**config.mk**
```make
export PLATFORM = asap7
export DESIGN_NAME = enemy_wave_sequencer_flat
export DESIGN_NICKNAME = d
export VERILOG_FILES = /design/src/rtl/enemy_wave_if.sv /design/src/rtl/enemy_wave_sequencer.sv /design/src/flat_wrapper.sv
export SDC_FILE = /design/constraint.sdc
export NUM_CORES = 1
export LEC_CHECK = 0
export BUFFER_PORTS_ARGS = -buffer_cell BUFx3_ASAP7_75t_R
export CORE_MARGIN = 1.2
export CORE_UTILIZATION = 45
export CORNER = BC
export DETAILED_ROUTE_END_ITERATION = 8
export GPL_ROUTABILITY_DRIVEN = 0
export PLACE_DENSITY = 0.65
export SLEW_MARGIN = 20
export SYNTH_ARGS = -nofsm -noshare
export SYNTH_HDL_FRONTEND = slang
export SYNTH_SLANG_ARGS = --single-unit
```
**constraint.sdc**
```tcl
# times in ps, capacitances in fF
create_clock -name clk -period 790 [get_ports clk]
set_clock_uncertainty 10 [all_clocks]
set_input_delay 197.5 -clock clk [delete_from_list [all_inputs] [get_ports clk]]
set_output_delay 197.5 -clock clk [all_outputs]
set_load 0.5 [all_outputs]
```
**src/rtl/enemy_wave_if.sv**
```systemverilog
// Sequencer-side bundle: frame/move/kill controls in, plotter drive and status out.
interface enemy_wave_if #(
  parameter int unsigned ROWS = 2,
  parameter int unsigned COLS = 4
);
  localparam int unsigned N = ROWS * COLS;

  logic         start;
  logic         move_tick;
  logic         kill_valid;
  logic [3:0]   kill_index;
  logic         enemy_done;
  logic         enemy_enable;
  logic [8:0]   x_pos_init;
  logic [7:0]   y_pos_init;
  logic         busy;
  logic         frame_done;
  logic [N-1:0] alive;
  logic         all_dead;
  logic         reached_bottom;

  // Sequencer view
  modport slave (
    input  start, move_tick, kill_valid, kill_index, enemy_done,
    output enemy_enable, x_pos_init, y_pos_init, busy, frame_done,
           alive, all_dead, reached_bottom
  );

  // Controller / plotter view
  modport master (
    output start, move_tick, kill_valid, kill_index, enemy_done,
    input  enemy_enable, x_pos_init, y_pos_init, busy, frame_done,
           alive, all_dead, reached_bottom
  );
endinterface

```
**src/rtl/enemy_wave_sequencer.sv**
```systemverilog
// Walks the enemy grid once per frame, feeding live enemy positions to the
// sprite plotter, then marches the formation and tracks the alive mask.
module enemy_wave_sequencer #(
  parameter int unsigned ROWS     = 2,
  parameter int unsigned COLS     = 4,
  parameter int unsigned X_STEP   = 40,
  parameter int unsigned Y_STEP   = 24,
  parameter int unsigned SPRITE_W = 28,
  parameter int unsigned SPRITE_H = 20,
  parameter int unsigned SCREEN_W = 320,
  parameter int unsigned BOTTOM_Y = 200,
  parameter int unsigned X_INIT   = 16,
  parameter int unsigned Y_INIT   = 8,
  parameter int unsigned MOVE_DX  = 2,
  parameter int unsigned DROP_DY  = 8
) (
  input  logic         clk,
  input  logic         reset,
  enemy_wave_if.slave  bus
);

  localparam int unsigned N       = ROWS * COLS;
  localparam int unsigned IDX_W   = $clog2(N + 1);
  localparam int unsigned RIGHT_M = MOVE_DX + (COLS - 1) * X_STEP + SPRITE_W;
  localparam int unsigned BOT_M   = (ROWS - 1) * Y_STEP + SPRITE_H;

  typedef enum logic [1:0] {IDLE, SCAN, DRAW, MOVE} state_e;

  state_e             state_q;
  logic [IDX_W-1:0]   idx_q;
  logic [N-1:0]       alive_q, alive_d;
  logic [8:0]         grid_x_q, grid_x_d;
  logic [7:0]         grid_y_q, grid_y_d;
  logic               dir_left_q, dir_left_d;
  logic               move_pending_q;
  logic               enable_q;
  logic [8:0]         x_q;
  logic [7:0]         y_q;
  logic               busy_q;
  logic               frame_done_q;

  logic               slot_alive_c;
  int unsigned        row_c, col_c;
  logic [8:0]         slot_x_c;
  logic [7:0]         slot_y_c;

  // Alive bit and screen position of the slot under the scan index
  always_comb begin
    slot_alive_c = 1'b0;
    for (int unsigned i = 0; i < N; i++) begin
      if (idx_q == IDX_W'(i)) slot_alive_c = alive_q[i];
    end
    row_c    = 32'(idx_q) / COLS;
    col_c    = 32'(idx_q) % COLS;
    slot_x_c = 9'(32'(grid_x_q) + col_c * X_STEP);
    slot_y_c = 8'(32'(grid_y_q) + row_c * Y_STEP);
  end

  // Kill requests clear one alive bit; out-of-range indices match nothing
  always_comb begin
    alive_d = alive_q;
    for (int unsigned i = 0; i < N; i++) begin
      if (bus.kill_valid && (bus.kill_index == 4'(i))) alive_d[i] = 1'b0;
    end
  end

  // Formation step applied in MOVE: march, or reverse and drop at an edge
  always_comb begin
    grid_x_d   = grid_x_q;
    grid_y_d   = grid_y_q;
    dir_left_d = dir_left_q;
    if (move_pending_q) begin
      if (!dir_left_q && ((10'(grid_x_q) + 10'(RIGHT_M)) > 10'(SCREEN_W))) begin
        dir_left_d = 1'b1;
        grid_y_d   = grid_y_q + 8'(DROP_DY);
      end else if (dir_left_q && (10'(grid_x_q) < 10'(MOVE_DX))) begin
        dir_left_d = 1'b0;
        grid_y_d   = grid_y_q + 8'(DROP_DY);
      end else if (dir_left_q) begin
        grid_x_d = grid_x_q - 9'(MOVE_DX);
      end else begin
        grid_x_d = grid_x_q + 9'(MOVE_DX);
      end
    end
  end

  // Frame walk FSM with registered plotter drive and status
  always_ff @(posedge clk) begin
    if (reset) begin
      state_q        <= IDLE;
      idx_q          <= '0;
      alive_q        <= '1;
      grid_x_q       <= 9'(X_INIT);
      grid_y_q       <= 8'(Y_INIT);
      dir_left_q     <= 1'b0;
      move_pending_q <= 1'b0;
      enable_q       <= 1'b0;
      x_q            <= '0;
      y_q            <= '0;
      busy_q         <= 1'b0;
      frame_done_q   <= 1'b0;
    end else begin
      frame_done_q   <= 1'b0;
      alive_q        <= alive_d;
      move_pending_q <= move_pending_q | bus.move_tick;
      case (state_q)
        IDLE: begin
          if (bus.start) begin
            idx_q   <= '0;
            busy_q  <= 1'b1;
            state_q <= SCAN;
          end
        end
        SCAN: begin
          if (idx_q == IDX_W'(N)) begin
            state_q <= MOVE;
          end else if (!slot_alive_c) begin
            idx_q <= idx_q + IDX_W'(1);
          end else begin
            x_q      <= slot_x_c;
            y_q      <= slot_y_c;
            enable_q <= 1'b1;
            state_q  <= DRAW;
          end
        end
        DRAW: begin
          // Enable falls on the same edge the plotter leaves its done state
          if (bus.enemy_done) begin
            enable_q <= 1'b0;
            idx_q    <= idx_q + IDX_W'(1);
            state_q  <= SCAN;
          end
        end
        MOVE: begin
          grid_x_q       <= grid_x_d;
          grid_y_q       <= grid_y_d;
          dir_left_q     <= dir_left_d;
          move_pending_q <= bus.move_tick;
          frame_done_q   <= 1'b1;
          busy_q         <= 1'b0;
          state_q        <= IDLE;
        end
        default: state_q <= IDLE;
      endcase
    end
  end

  assign bus.enemy_enable   = enable_q;
  assign bus.x_pos_init     = x_q;
  assign bus.y_pos_init     = y_q;
  assign bus.busy           = busy_q;
  assign bus.frame_done     = frame_done_q;
  assign bus.alive          = alive_q;
  assign bus.all_dead       = (alive_q == '0);
  assign bus.reached_bottom = (10'(grid_y_q) + 10'(BOT_M)) >= 10'(BOTTOM_Y);

endmodule

```
**src/flat_wrapper.sv**
```systemverilog
// flat-port wrapper written by rule: the top's interface ports become plain ports
module enemy_wave_sequencer_flat 
#(
  parameter int unsigned ROWS     = 2,
  parameter int unsigned COLS     = 4,
  parameter int unsigned X_STEP   = 40,
  parameter int unsigned Y_STEP   = 24,
  parameter int unsigned SPRITE_W = 28,
  parameter int unsigned SPRITE_H = 20,
  parameter int unsigned SCREEN_W = 320,
  parameter int unsigned BOTTOM_Y = 200,
  parameter int unsigned X_INIT   = 16,
  parameter int unsigned Y_INIT   = 8,
  parameter int unsigned MOVE_DX  = 2,
  parameter int unsigned DROP_DY  = 8
)
  (clk, reset, bus_start, bus_move_tick, bus_kill_valid, bus_kill_index, bus_enemy_done, bus_enemy_enable, bus_x_pos_init, bus_y_pos_init, bus_busy, bus_frame_done, bus_alive, bus_all_dead, bus_reached_bottom);
  enemy_wave_if #(.ROWS(ROWS), .COLS(COLS)) bus_i ();
  input  logic clk;
  input  logic reset;
  input wire logic [$bits(bus_i.start)-1:0] bus_start;
  input wire logic [$bits(bus_i.move_tick)-1:0] bus_move_tick;
  input wire logic [$bits(bus_i.kill_valid)-1:0] bus_kill_valid;
  input wire logic [$bits(bus_i.kill_index)-1:0] bus_kill_index;
  input wire logic [$bits(bus_i.enemy_done)-1:0] bus_enemy_done;
  output wire logic [$bits(bus_i.enemy_enable)-1:0] bus_enemy_enable;
  output wire logic [$bits(bus_i.x_pos_init)-1:0] bus_x_pos_init;
  output wire logic [$bits(bus_i.y_pos_init)-1:0] bus_y_pos_init;
  output wire logic [$bits(bus_i.busy)-1:0] bus_busy;
  output wire logic [$bits(bus_i.frame_done)-1:0] bus_frame_done;
  output wire logic [$bits(bus_i.alive)-1:0] bus_alive;
  output wire logic [$bits(bus_i.all_dead)-1:0] bus_all_dead;
  output wire logic [$bits(bus_i.reached_bottom)-1:0] bus_reached_bottom;
  assign bus_i.start = bus_start;
  assign bus_i.move_tick = bus_move_tick;
  assign bus_i.kill_valid = bus_kill_valid;
  assign bus_i.kill_index = bus_kill_index;
  assign bus_i.enemy_done = bus_enemy_done;
  assign bus_enemy_enable = bus_i.enemy_enable;
  assign bus_x_pos_init = bus_i.x_pos_init;
  assign bus_y_pos_init = bus_i.y_pos_init;
  assign bus_busy = bus_i.busy;
  assign bus_frame_done = bus_i.frame_done;
  assign bus_alive = bus_i.alive;
  assign bus_all_dead = bus_i.all_dead;
  assign bus_reached_bottom = bus_i.reached_bottom;
  enemy_wave_sequencer #(.ROWS(ROWS), .COLS(COLS), .X_STEP(X_STEP), .Y_STEP(Y_STEP), .SPRITE_W(SPRITE_W), .SPRITE_H(SPRITE_H), .SCREEN_W(SCREEN_W), .BOTTOM_Y(BOTTOM_Y), .X_INIT(X_INIT), .Y_INIT(Y_INIT), .MOVE_DX(MOVE_DX), .DROP_DY(DROP_DY)) u_core (.clk(clk), .reset(reset), .bus(bus_i));
endmodule
```
**asap7_excerpts/config.mk**
```make
# Some lines of asap7/config.mk
# The design's config.mk overrides what is set with ?=.
export DONT_USE_CELLS          = *x1p*_ASAP7* *xp*_ASAP7*
export DONT_USE_CELLS          += SDF* ICG*
export IO_PLACER_H             ?= M4
export IO_PLACER_V             ?= M5
export MIN_ROUTING_LAYER       ?= M2
export MIN_CLK_ROUTING_LAYER   ?= M4
export MAX_ROUTING_LAYER       ?= M7
```
**asap7_excerpts/tech.lef**
```lef
# Some lines of asap7/lef/asap7_tech_1x_201209.lef
LAYER M2
  TYPE ROUTING ;
  DIRECTION HORIZONTAL ;
  WIDTH 0.018 ;
  PITCH 0.045 0.036 ;
END M2
LAYER M3
  TYPE ROUTING ;
  DIRECTION VERTICAL ;
  PITCH 0.036 ;
  WIDTH 0.018 ;
END M3
LAYER M4
  TYPE ROUTING ;
  DIRECTION HORIZONTAL ;
  PITCH 0.048 ;
  WIDTH 0.024 ;
END M4
LAYER M5
  TYPE ROUTING ;
  DIRECTION VERTICAL ;
  PITCH 0.048 ;
  WIDTH 0.024 ;
END M5
LAYER M6
  TYPE ROUTING ;
  DIRECTION HORIZONTAL ;
  PITCH 0.064 ;
  WIDTH 0.032 ;
END M6
LAYER M7
  TYPE ROUTING ;
  DIRECTION VERTICAL ;
  PITCH 0.064 ;
  WIDTH 0.032 ;
  TYPE ROUTING ;
  DIRECTION VERTICAL ;
END M7
# Some lines of asap7/lef/asap7sc7p5t_28_R_1x_220121a.lef
SITE asap7sc7p5t
  CLASS CORE ;
  SIZE 0.054 BY 0.270 ;
END asap7sc7p5t
```
**asap7_excerpts/setRC.tcl**
```tcl
# Some lines of asap7/setRC.tcl
# Resistance in kohm and capacitance in fF, per um of wire. Final timing uses extracted values instead.
set_layer_rc -layer M2 -resistance 4.62311E-02 -capacitance 1.84542E-01
set_layer_rc -layer M3 -resistance 3.63251E-02 -capacitance 1.53955E-01
set_layer_rc -layer M4 -resistance 2.03083E-02 -capacitance 1.89434E-01
set_layer_rc -layer M5 -resistance 1.93005E-02 -capacitance 1.71593E-01
set_layer_rc -layer M6 -resistance 1.18619E-02 -capacitance 1.76146E-01
set_layer_rc -layer M7 -resistance 1.25311E-02 -capacitance 1.47030E-01
set_wire_rc -signal -resistance 3.23151E-02 -capacitance 1.73323E-01
set_wire_rc -clock -resistance 5.13971E-02 -capacitance 1.44549E-01
```
**asap7_excerpts/cells.lib**
```liberty
/* Parts of the Liberty data used for synthesis and timing (excerpt, values as in the source). It
   holds, for a selection of cell families, the type with the most total area after synthesis (run
   1). Some cells of the worst setup path after synthesis (run 1) are included. Some of that path's
   arcs have their delay table, with only the index points near the path's slews and loads. Where
   several tables fit an arc's edges, the slowest sets its delay; tables that set no delay on this
   path are left out. Units and nominal conditions, the same in each file, are given once. Other
   cells, attributes and tables are omitted. */
/* asap7/lib/NLDM/asap7sc7p5t_AO_RVT_FF_nldm_211120.lib.gz */
library (asap7sc7p5t_AO_RVT_FF_nldm_211120) {
  delay_model : table_lookup;
  capacitive_load_unit (1,ff);
  leakage_power_unit : "1pW";
  time_unit : "1ps";
  voltage_unit : "1V";
  nom_temperature : 0;
  nom_voltage : 0.77;
  operating_conditions (PVT_0P77V_0C) {
    process : 1;
    temperature : 0;
    voltage : 0.77;
  }
  lu_table_template (delay_template_7x7_x1) {
    variable_1 : input_net_transition;
    variable_2 : total_output_net_capacitance;
  }
  cell (AO211x2_ASAP7_75t_R) {
    area : 0.23328;
    pin (Y) {
      direction : output;
      function : "(A1 * A2) + (B) + (C)";
      max_capacitance : 92.16;
      timing () {
        related_pin : "B";
        timing_sense : positive_unate;
        timing_type : combinational;
        when : "(A1 * !A2 * !C)";
        cell_rise (delay_template_7x7_x1) {
          index_1 ("10, 20");
          index_2 ("1.44, 2.88, 5.76");
          values ( \
            "18.7675, 21.3153, 25.663", \
            "21.8675, 24.4026, 28.7498" \
          );
        }
      }
    }
    pin (A1) {
      direction : input;
      capacitance : 0.99904;
      rise_capacitance : 0.983469;
      fall_capacitance : 0.99904;
    }
    pin (A2) {
      direction : input;
      capacitance : 0.946684;
      rise_capacitance : 0.937693;
      fall_capacitance : 0.946684;
    }
    pin (B) {
      direction : input;
      capacitance : 0.903784;
      rise_capacitance : 0.888468;
      fall_capacitance : 0.903784;
    }
    pin (C) {
      direction : input;
      capacitance : 0.944065;
      rise_capacitance : 0.944065;
      fall_capacitance : 0.942056;
    }
  }
  cell (AOI211x1_ASAP7_75t_R) {
    area : 0.17496;
    leakage_power () {
      value : 49.4074;
    }
    pin (Y) {
      direction : output;
      function : "(!A1 * !B * !C) + (!A2 * !B * !C)";
      max_capacitance : 46.08;
    }
    pin (A1) {
      direction : input;
      capacitance : 0.91577;
      rise_capacitance : 0.9071;
      fall_capacitance : 0.91577;
    }
    pin (A2) {
      direction : input;
      capacitance : 0.997;
      rise_capacitance : 0.981187;
      fall_capacitance : 0.997;
    }
    pin (B) {
      direction : input;
      capacitance : 0.975073;
      rise_capacitance : 0.958762;
      fall_capacitance : 0.975073;
    }
    pin (C) {
      direction : input;
      capacitance : 1.05968;
      rise_capacitance : 1.05968;
      fall_capacitance : 1.05803;
    }
  }
}
/* asap7/lib/NLDM/asap7sc7p5t_INVBUF_RVT_FF_nldm_220122.lib.gz */
library (asap7sc7p5t_INVBUF_RVT_FF_nldm_211120) {
  cell (INVx1_ASAP7_75t_R) {
    area : 0.04374;
    leakage_power () {
      value : 32.6162;
    }
    pin (Y) {
      direction : output;
      function : "!A";
      max_capacitance : 46.08;
    }
    pin (A) {
      direction : input;
      capacitance : 0.683716;
      rise_capacitance : 0.683678;
      fall_capacitance : 0.683716;
    }
  }
}
/* asap7/lib/NLDM/asap7sc7p5t_OA_RVT_FF_nldm_211120.lib.gz */
library (asap7sc7p5t_OA_RVT_FF_nldm_211120) {
  lu_table_template (delay_template_7x7_x1) {
    variable_1 : input_net_transition;
    variable_2 : total_output_net_capacitance;
  }
  cell (OA211x2_ASAP7_75t_R) {
    area : 0.11664;
    pin (Y) {
      direction : output;
      function : "(A1 * B * C) + (A2 * B * C)";
      max_capacitance : 92.16;
      timing () {
        related_pin : "B";
        timing_sense : positive_unate;
        timing_type : combinational;
        when : "(A1 * !A2 * C)";
        cell_rise (delay_template_7x7_x1) {
          index_1 ("5, 10");
          index_2 ("1.44, 2.88, 5.76");
          values ( \
            "19.9853, 22.859, 27.6357", \
            "21.0047, 23.8775, 28.6563" \
          );
        }
      }
    }
    pin (A1) {
      direction : input;
      capacitance : 0.541166;
      rise_capacitance : 0.536639;
      fall_capacitance : 0.541166;
    }
    pin (A2) {
      direction : input;
      capacitance : 0.570419;
      rise_capacitance : 0.570067;
      fall_capacitance : 0.570419;
    }
    pin (B) {
      direction : input;
      capacitance : 0.437017;
      rise_capacitance : 0.437017;
      fall_capacitance : 0.430291;
    }
    pin (C) {
      direction : input;
      capacitance : 0.447261;
      rise_capacitance : 0.447261;
      fall_capacitance : 0.439142;
    }
  }
  cell (OA21x2_ASAP7_75t_R) {
    area : 0.10206;
    pin (Y) {
      direction : output;
      function : "(A1 * B) + (A2 * B)";
      max_capacitance : 92.16;
      timing () {
        related_pin : "A2";
        timing_sense : positive_unate;
        timing_type : combinational;
        cell_rise (delay_template_7x7_x1) {
          index_1 ("5, 10, 20");
          index_2 ("1.44, 2.88");
          values ( \
            "15.2143, 17.7537", \
            "16.5926, 19.1316", \
            "19.3188, 21.8512" \
          );
        }
      }
      timing () {
        related_pin : "B";
        timing_sense : positive_unate;
        timing_type : combinational;
        when : "(A1 * !A2)";
        cell_rise (delay_template_7x7_x1) {
          index_1 ("10, 20");
          index_2 ("1.44, 2.88, 5.76");
          values ( \
            "17.1387, 19.688, 24.067", \
            "18.9316, 21.4773, 25.8598" \
          );
        }
      }
    }
    pin (A1) {
      direction : input;
      capacitance : 0.618357;
      rise_capacitance : 0.61012;
      fall_capacitance : 0.618357;
    }
    pin (A2) {
      direction : input;
      capacitance : 0.64849;
      rise_capacitance : 0.64849;
      fall_capacitance : 0.648421;
    }
    pin (B) {
      direction : input;
      capacitance : 0.636321;
      rise_capacitance : 0.636321;
      fall_capacitance : 0.629252;
    }
  }
}
/* asap7/lib/NLDM/asap7sc7p5t_SIMPLE_RVT_FF_nldm_211120.lib.gz */
library (asap7sc7p5t_SIMPLE_RVT_FF_nldm_250407) {
  lu_table_template (delay_template_7x7) {
    variable_1 : input_net_transition;
    variable_2 : total_output_net_capacitance;
  }
  cell (AND2x2_ASAP7_75t_R) {
    area : 0.08748;
    pin (Y) {
      direction : output;
      function : "(A * B)";
      max_capacitance : 92.16;
      timing () {
        related_pin : "B";
        timing_sense : positive_unate;
        timing_type : combinational;
        cell_rise (delay_template_7x7) {
          index_1 ("5, 10");
          index_2 ("1.44, 2.88, 5.76");
          values ( \
            "14.5526, 17.064, 21.3821", \
            "16.0074, 18.5079, 22.8394" \
          );
        }
      }
    }
    pin (A) {
      direction : input;
      capacitance : 0.565527;
      rise_capacitance : 0.565527;
      fall_capacitance : 0.554236;
    }
    pin (B) {
      direction : input;
      capacitance : 0.577011;
      rise_capacitance : 0.576139;
      fall_capacitance : 0.577011;
    }
  }
  cell (AND3x1_ASAP7_75t_R) {
    area : 0.08748;
    cell_leakage_power : 64.4823;
    leakage_power () {
      value : 64.4823;
    }
    pin (Y) {
      direction : output;
      function : "(A * B * C)";
      max_capacitance : 46.08;
    }
    pin (A) {
      direction : input;
      capacitance : 0.653322;
      rise_capacitance : 0.652422;
      fall_capacitance : 0.653322;
    }
    pin (B) {
      direction : input;
      capacitance : 0.612447;
      rise_capacitance : 0.612447;
      fall_capacitance : 0.601276;
    }
    pin (C) {
      direction : input;
      capacitance : 0.645417;
      rise_capacitance : 0.645417;
      fall_capacitance : 0.633478;
    }
  }
}
/* asap7/lib/NLDM/asap7sc7p5t_SEQ_RVT_FF_nldm_220123.lib */
library (asap7sc7p5t_SEQ_RVT_FF_nldm_220123) {
  cell (DFFHQNx1_ASAP7_75t_R) {
    area : 0.2916;
    leakage_power () {
      value : 150.698;
    }
    pin (QN) {
      direction : output;
      function : "IQN";
      max_capacitance : 46.08;
    }
    pin (CLK) {
      direction : input;
      capacitance : 0.52201;
      rise_capacitance : 0.517449;
      fall_capacitance : 0.52201;
    }
    pin (D) {
      direction : input;
      capacitance : 0.62135;
      rise_capacitance : 0.62135;
      fall_capacitance : 0.619256;
    }
    ff (IQN,IQNN) {
      clocked_on : "CLK";
      next_state : "!D";
    }
  }
}
```
Cells and area after synthesis (run 1), for the excerpt's cell types
{"cell_type": "DFFHQNx1", "n": 45, "total_area_um2": 13.122}
{"cell_type": "AOI211x1", "n": 13, "total_area_um2": 2.274}
{"cell_type": "INVx1", "n": 47, "total_area_um2": 2.056}
{"cell_type": "AND3x1", "n": 23, "total_area_um2": 2.012}
{"cell_type": "AND2x2", "n": 13, "total_area_um2": 1.137}
{"cell_type": "OA211x2", "n": 9, "total_area_um2": 1.050}
{"cell_type": "OA21x2", "n": 10, "total_area_um2": 1.021}
{"cell_type": "AO211x2", "n": 4, "total_area_um2": 0.933}
{"cell_type": "types not in the excerpt (37)", "n": 169, "total_area_um2": 18.604}
{"cell_type": "total", "n": 333, "total_area_um2": 42.209}

Worst setup path after synthesis (run 1), arc by arc
OpenSTA, ideal clock, no wires.
{"block": "synth_launch", "path_kind": "input-to-reg", "input_arrival_ps": 197.5}
{"cell_type": "AND2x2", "arc": "B->Y", "edges": "rise->rise", "input_transition_ps": 0.0, "fanout": 2, "load_fF": 2.19, "cell_delay_ps": 14.4, "t_out_ps": 211.9}
{"cell_type": "AO211x2", "arc": "B->Y", "edges": "rise->rise", "input_transition_ps": 10.8, "fanout": 2, "load_fF": 2.01, "cell_delay_ps": 20.0, "t_out_ps": 231.9}
{"cell_type": "OA21x2", "arc": "B->Y", "edges": "rise->rise", "input_transition_ps": 11.3, "fanout": 4, "load_fF": 1.75, "cell_delay_ps": 17.9, "t_out_ps": 249.8}
{"cell_type": "OA211x2", "arc": "B->Y", "edges": "rise->rise", "input_transition_ps": 9.7, "fanout": 1, "load_fF": 0.65, "cell_delay_ps": 19.4, "t_out_ps": 269.2}
{"cell_type": "OA21x2", "arc": "A2->Y", "edges": "rise->rise", "input_transition_ps": 8.0, "fanout": 1, "load_fF": 0.62, "cell_delay_ps": 14.6, "t_out_ps": 283.8}
{"block": "synth_path_end", "arrival_ps": 283.8, "required_ps": 764.9, "path_slack_ps": 481.1}

==> results.yml, run 1 <==
clock_tree:
  clk_latency_ps: 42
  cts_setup_buffers: 0
  numCtsBuffers: 5
  clock_sinks: 45
  clockBufferDepth: 2
  cts_root_buf: "BUFx2"
  clk_pin_slew_ps: 31
  cts_tree: "done"
  cts-resized-gates: 0
  hold_buffers: 0
  htree_levels: 2
floorplanning:
  floorplan.io_pins: 40
  die_h_um: 12.08
  start_util_pct: 46.47
  std_cell_rows: 35
  core-area_sq_um: 90.83
  die-area_sq_um: 146.0
  die_x_um: 12.08
worst_setup_path:
  crit_buf_inv: 1
  cp-start-kind: "flop"
  cp.arrival_ps: 162
  crit_type: "flop to output port"
  cp_cell_sequence: "AND4x1 > AND5x1 > BUFx3"
  r2r_end: "u_core.bus.x_pos_init[5]$_SDFFE_PP0P_"
  cp.required_ps: 583
  r2r-start: "u_core.idx_q[0]$_SDFFE_PP0P_"
  critPathMaxFanout: 4
  ff2ff_path_depth: 5
  crit_family: "simple AND/OR/NAND/NOR gates"
  cp_slowest_cell: "DFFHQNx1"
  slowest_delay_ps: 52
  ff2ff_setup_slack_ps: 446
  cp-end-kind: "output port"
job:
  cap_violations: 0
outcome:
  status: "finished clean"
sta:
  worst_pin_slew_ps: 138.5
  finalSetupViolations: 0
  min_period_ps: 369.1
  hold_viol_final: 0
  finalCritPeriodShare_pct: 46.73
  slew_headroom_pct: 56.72
  slew_viol_final: 0
  holdWs_ps: 31.34
  tns_ps: 0
  clock.fmax_mhz: 2709
  rsz0062_at_grt: "false"
synth:
  synthCells: 333
  synth-seq-area-share_pct: 31.09
  yosys.area_share.simple_pct: 23.25
  synth_compound_area_share_pct: 27.29
  yosys_warnings: 1
  async_flop_share_pct: 0
  synth_comb_area_leader: "compound AO/OA/AOI/OAI gates"
  syn_area_sq_um: 42.21
  synth_cell_types: 45
  synthAdderAreaFrac_pct: 2.556
  ys_ff_latch: 45
  syn_area_per_cell_sq_um: 0.1268
  synth_xor_area_share_pct: 5.354
  ys.flop_type: "DFFHQNx1"
power:
  power_density_nw_per_um2: 4537
  p_leak_uw: 0.02907
  power.total_uw: 208.8
  power_frac_seq_pct: 49.7
  p_int_uw: 148.9
  p_sw_share_pct: 28.69
  peakVddDrop_mv: 1.352
  clockPowerShare_pct: 26.8
  p_switching_uw: 59.92
  comb_power_share_pct: 23.5
drt:
  ant_nets: 0
  wire_per_inst_um: 1.685
  m2Wirelength_um: 316
  wl_m4_um: 51
  first_iter_violations: 51
  drcViolationCount: 0
  routed_wl_um: 711
  route.m3.wl_um: 321
  dr.max_layer_used: "M5"
  via_per_inst: 6.690
  drtPass1Iterations: 4
  dr_total_vias: 2823
final_layout:
  multi_input_area_sq_um: 24.67
  drive_gt1_share_pct: 32.39
  nFillCells: 481
  finish.utilization_pct: 50.67
  num_antenna_cells: 0
  nets: 365
  regArea_sq_um: 13.12
  syn_to_final_growth_pct: 9.050
placed_design:
  dpl.hpwl_um: 536.1
  port_buffers: 35
grt:
  grt_start_max_net_pins: 34
  grt_pass1_wl_mm: 1.182
  grt_pass1_vias: 2574
  gr-total-overflow: 0
  grtUsageTotal_pct: 5.923
hold_path:
  whs_path_depth: 1
  hold_path_class: "flop to flop"
  holdPathEnd: "u_core.bus.x_pos_init[7]$_SDFFE_PP0P_"
  min_from: "u_core.bus.x_pos_init[7]$_SDFFE_PP0P_"
## sequential cells by signal (all words and copies together), names as in the netlist
| register | cells |
|---|---|
| u_core.bus.x_pos_init | 8 |
| u_core.idx_q | 4 |
| u_core.bus.y_pos_init | 5 |
| u_core.bus.enemy_enable | 1 |
| u_core.bus.busy | 1 |
| u_core.grid_x_q | 8 |
| u_core.bus.alive | 8 |
| u_core.state_q | 2 |
| u_core.move_pending_q | 1 |
| u_core.bus.frame_done | 1 |
| u_core.dir_left_q | 1 |
| u_core.grid_y_q | 5 |
## synth_stat cells, types with 6 or more instances
cell type | instances | area share (%)
NAND2x1 | 9 | 1.9
AO21x1 | 18 | 3.7
OAI21x1 | 13 | 3.6
BUFx2 | 19 | 3.3
OR4x1 | 9 | 2.2
OR3x1 | 16 | 3.3
INVx1 | 47 | 4.9
AND2x2 | 13 | 2.7
AOI211x1 | 13 | 5.4
OA211x2 | 9 | 2.5
NOR2x1 | 13 | 2.7
OA21x2 | 10 | 2.4
OR2x2 | 8 | 1.7
AOI21x1 | 6 | 1.7
AND3x1 | 23 | 4.8
XNOR2x2 | 10 | 3.8
DFFHQNx1 | 45 | 31
## logic make-up (layout without fill, tap and decap cells)
kind of cell               count (synthesis)  count (layout)
and+or+nand+nor                          104             104
AOI/OAI and AO/OA                         89              89
DFF                                       45              45
xor gates and xnor gates                  14              14
buffers and inverters                     74              90
other                                      1               4
adders and majority gates                  6               6
## routing by layer
layer  track usage, %  vias to the layer above
M1                  -                     1166
M3              11.01                      136
M4              1.506                       31
M6                  0                        0
M2              14.74                     1490
M5              1.663                        0
M7                  0                        -
## area by class of cell
cell class	instances	area share (%)
tap	70	4.435
timing repair buffer	35	6.652
clock buffer	8	1.964
inverter	47	4.466
multi-input combinational	213	53.60
tie	4	0.3801
sequential	45	28.51
## worst max path at each step
stage                                                 from                           end  slack, ps  cells after the start
after global placement                               reset  u_core.idx_q[0]$_SDFFE_PP0P_        405                      5
after detailed placement                             reset  u_core.idx_q[0]$_SDFFE_PP0P_        405                      5
after CTS                 u_core.bus.alive[7]$_SDFFE_PP1P_                  bus_all_dead        420                      3
final                     u_core.bus.alive[7]$_SDFFE_PP1P_                  bus_all_dead        421                      3
after global routing      u_core.bus.alive[7]$_SDFFE_PP1P_                  bus_all_dead        416                      3
after floorplan                                  bus_start  u_core.idx_q[3]$_SDFFE_PP0P_        481                      5
## cells in the final DEF, fill, tap and decap left out, drive strengths merged, types with 3 or more instances in the layout
cell type,n
AND2,14
AND3,25
AND4,3
AND5,3
AO21,20
AO211,4
AO221,3
AOI21,6
AOI211,13
AOI22,3
BUF,43
DFFHQN,45
FA,4
INV,47
NAND2,10
NOR2,13
OA21,10
OA211,9
OAI21,13
OR2,8
OR3,16
OR4,9
TIELO,4
XNOR2,10
XOR2,4
## through the flow
step,area [sq um],std cells,setup slack [ps]
floorplan,42.34,336,481.1
global placement,45.13,414,405.3
detailed placement,45.13,414,405.4
CTS,46.03,422,419.9
global route,46.03,422,415.6
finish,46.03,422,420.9
## power groups by stage
| stage | logic (uW) | registers, uW | clock network, uW |
|---|---|---|---|
| floorplan | 45.2 | 102 | 0 |
| global placement | 49.0 | 107 | 0 |
| detailed placement | 49.2 | 107 | 0 |
| CTS | 49.3 | 104 | 56.2 |
| global route | 51.6 | 104 | 58.7 |
| finish | 49.1 | 104 | 56.0 |
(Power assumes the default switching activity.)
==> run 2: changes to the inputs <==
PLACE_DENSITY = 0.67   (was 0.65)
clock period = 300 ps   (was 790 ps; I/O delays follow)
==> results.yml, run 2 (synthesis results as in run 1) <==
floorplanning:
  die_h_um: 12.08
  floorplan.io_pins: 40
  start_util_pct: 46.47
  die_x_um: 12.08
  core-area_sq_um: 90.83
  die-area_sq_um: 146.0
  std_cell_rows: 35
drt:
  routed_wl_um: 724
  drcViolationCount: 0
  dr_total_vias: 2838
  wire_per_inst_um: 1.696
  first_iter_violations: 78
  m2Wirelength_um: 325
  via_per_inst: 6.646
  ant_nets: 0
  drtPass1Iterations: 4
  route.m3.wl_um: 331
  wl_m4_um: 49
grt:
  gr-total-overflow: 0
  grt_start_max_net_pins: 33
  grt_pass1_wl_mm: 1.230
  grtUsageTotal_pct: 6.141
  grt_pass1_vias: 2616
worst_setup_path:
  cp.required_ps: 322
  crit_start: "u_core.state_q[0]$_SDFFE_PP0P_"
  crit_type: "flop to flop"
  cp.arrival_ps: 274
  cp-end-kind: "flop"
  r2r_end: "u_core.bus.x_pos_init[5]$_SDFFE_PP0P_"
  r2r-start: "u_core.state_q[0]$_SDFFE_PP0P_"
  ff2ff_setup_slack_ps: 48
  critPathMaxFanout: 14
  ff2ff_path_depth: 5
  cp-start-kind: "flop"
  cp-endpoint: "u_core.bus.x_pos_init[5]$_SDFFE_PP0P_"
clock_tree:
  hold_buffers: 0
  cts_root_buf: "BUFx2"
  clk_pin_slew_ps: 30
  htree_levels: 2
  cts_setup_buffers: 0
  clock_sinks: 45
  clockBufferDepth: 2
  cts_tree: "done"
  clk_latency_ps: 42
  cts-resized-gates: 0
  numCtsBuffers: 5
sta:
  rsz0062_at_grt: "false"
  slew_viol_final: 0
  min_period_ps: 251.8
  finalWorstSetupSlack_ps: 48.22
  worst_pin_slew_ps: 77.96
  slew_headroom_pct: 75.64
  tns_ps: 0
  hold_viol_final: 0
  finalCritPeriodShare_pct: 83.93
  finalSetupViolations: 0
  clock.fmax_mhz: 3972
outcome:
  status: "finished clean"
placed_design:
  dpl.hpwl_um: 549.3
  post-place-ws_ps: 49.28
  port_buffers: 35
  dp_cells: 420
power:
  p_switching_uw: 158.2
  p_sw_share_pct: 29.96
  peakVddDrop_mv: 3.224
  p_leak_uw: 0.02955
  power_frac_seq_pct: 50.5
  power_density_nw_per_um2: 11400
  p_int_uw: 369.7
  clockPowerShare_pct: 23.1
  comb_power_share_pct: 26.3
final_layout:
  nets: 371
  finish.utilization_pct: 51.00
  syn_to_final_growth_pct: 9.741
  fin_cells: 427
  num_antenna_cells: 0
  drive_gt1_share_pct: 33.33
  layout_commonest_cell: "INVx1"
  final_cell_mix: "47 x INVx1, 45 x DFFHQNx1, 41 x BUFx3, 23 x AND3x1, 18 x AO21x1"
hold_path:
  hold_path_class: "flop to flop"
job:
  cap_violations: 0
-- run 2: cell types whose count changed in the layout (fill, tap and decap cells not counted) --
cell,delta
INVx3,+1
BUFx12,-1
BUFx2,-1
BUFx3,+6
-- run 2: routing by layer --
layer | GRT usage, % | share of wire, % | vias up
M3 | 11.34 | 46 | 115
M4 | 1.533 | 6.8 | 21
M5 | 1.580 | 2.5 | 0
M6 | 0 | 0 | 0
M7 | 0 | 0 | -
M1 | - | - | 1176
M2 | 15.50 | 45 | 1526
-- run 2: stage by stage --
| stage | hold WS, ps | total power [uW] | instance area (sq um) |
|---|---|---|---|
| 2_1_floorplan | 29.07 | 388.2 | 42.34 |
| 3_3_place_gp | 30.25 | 414.5 | 45.65 |
| 3_5_place_dp | 30.37 | 415.7 | 45.65 |
| 4_1_cts | 31.92 | 530.6 | 46.32 |
| 5_1_grt | 33.22 | 543.9 | 46.32 |
| 6_report | 31.42 | 527.9 | 46.32 |
-- run 2: critical path, cell delays in order (launching register included) --
cell and delay, ps:
DFFHQNx1 69, INVx1 29, AND2x2 25, OA211x2 42
NAND2x2 36, OA211x2 28
-- run 2: final cells by class --
type | instances | area, sq um
fillers | 482 | 44.51
multi-input cells | 213 | 24.67
flip-flops and latches | 45 | 13.12
repair buffers | 41 | 3.587
inverters | 47 | 2.056
well taps | 70 | 2.041
clock buffers | 6 | 0.5978
tie cells | 4 | 0.1750
clock inverters | 1 | 0.07290
-- run 2: worst min path at each step --
| stage | slack [ps] | startpoint | depth (start not counted) | to |
|---|---|---|---|---|
| finish | 31 | u_core.bus.x_pos_init[3]$_SDFFE_PP0P_ | 1 | u_core.bus.x_pos_init[3]$_SDFFE_PP0P_ |
| global route | 33 | u_core.bus.y_pos_init[4]$_SDFFE_PP0P_ | 1 | u_core.bus.y_pos_init[4]$_SDFFE_PP0P_ |
| CTS | 32 | u_core.bus.x_pos_init[3]$_SDFFE_PP0P_ | 1 | u_core.bus.x_pos_init[3]$_SDFFE_PP0P_ |
| detailed placement | 30 | u_core.bus.x_pos_init[3]$_SDFFE_PP0P_ | 1 | u_core.bus.x_pos_init[3]$_SDFFE_PP0P_ |
| global placement | 30 | u_core.bus.x_pos_init[6]$_SDFFE_PP0P_ | 1 | u_core.bus.x_pos_init[6]$_SDFFE_PP0P_ |
| floorplan | 29 | u_core.bus.x_pos_init[3]$_SDFFE_PP0P_ | 1 | u_core.bus.x_pos_init[3]$_SDFFE_PP0P_ |
-- run 2: power groups by stage --
stage          Sequential [uW]  Clock [uW]  Combinational (uW)
6_report                   267         122                 139
5_1_grt                    269         129                 147
4_1_cts                    267         124                 140
3_5_place_dp               276           0                 140
3_3_place_gp               276           0                 138
2_1_floorplan              269           0                 119
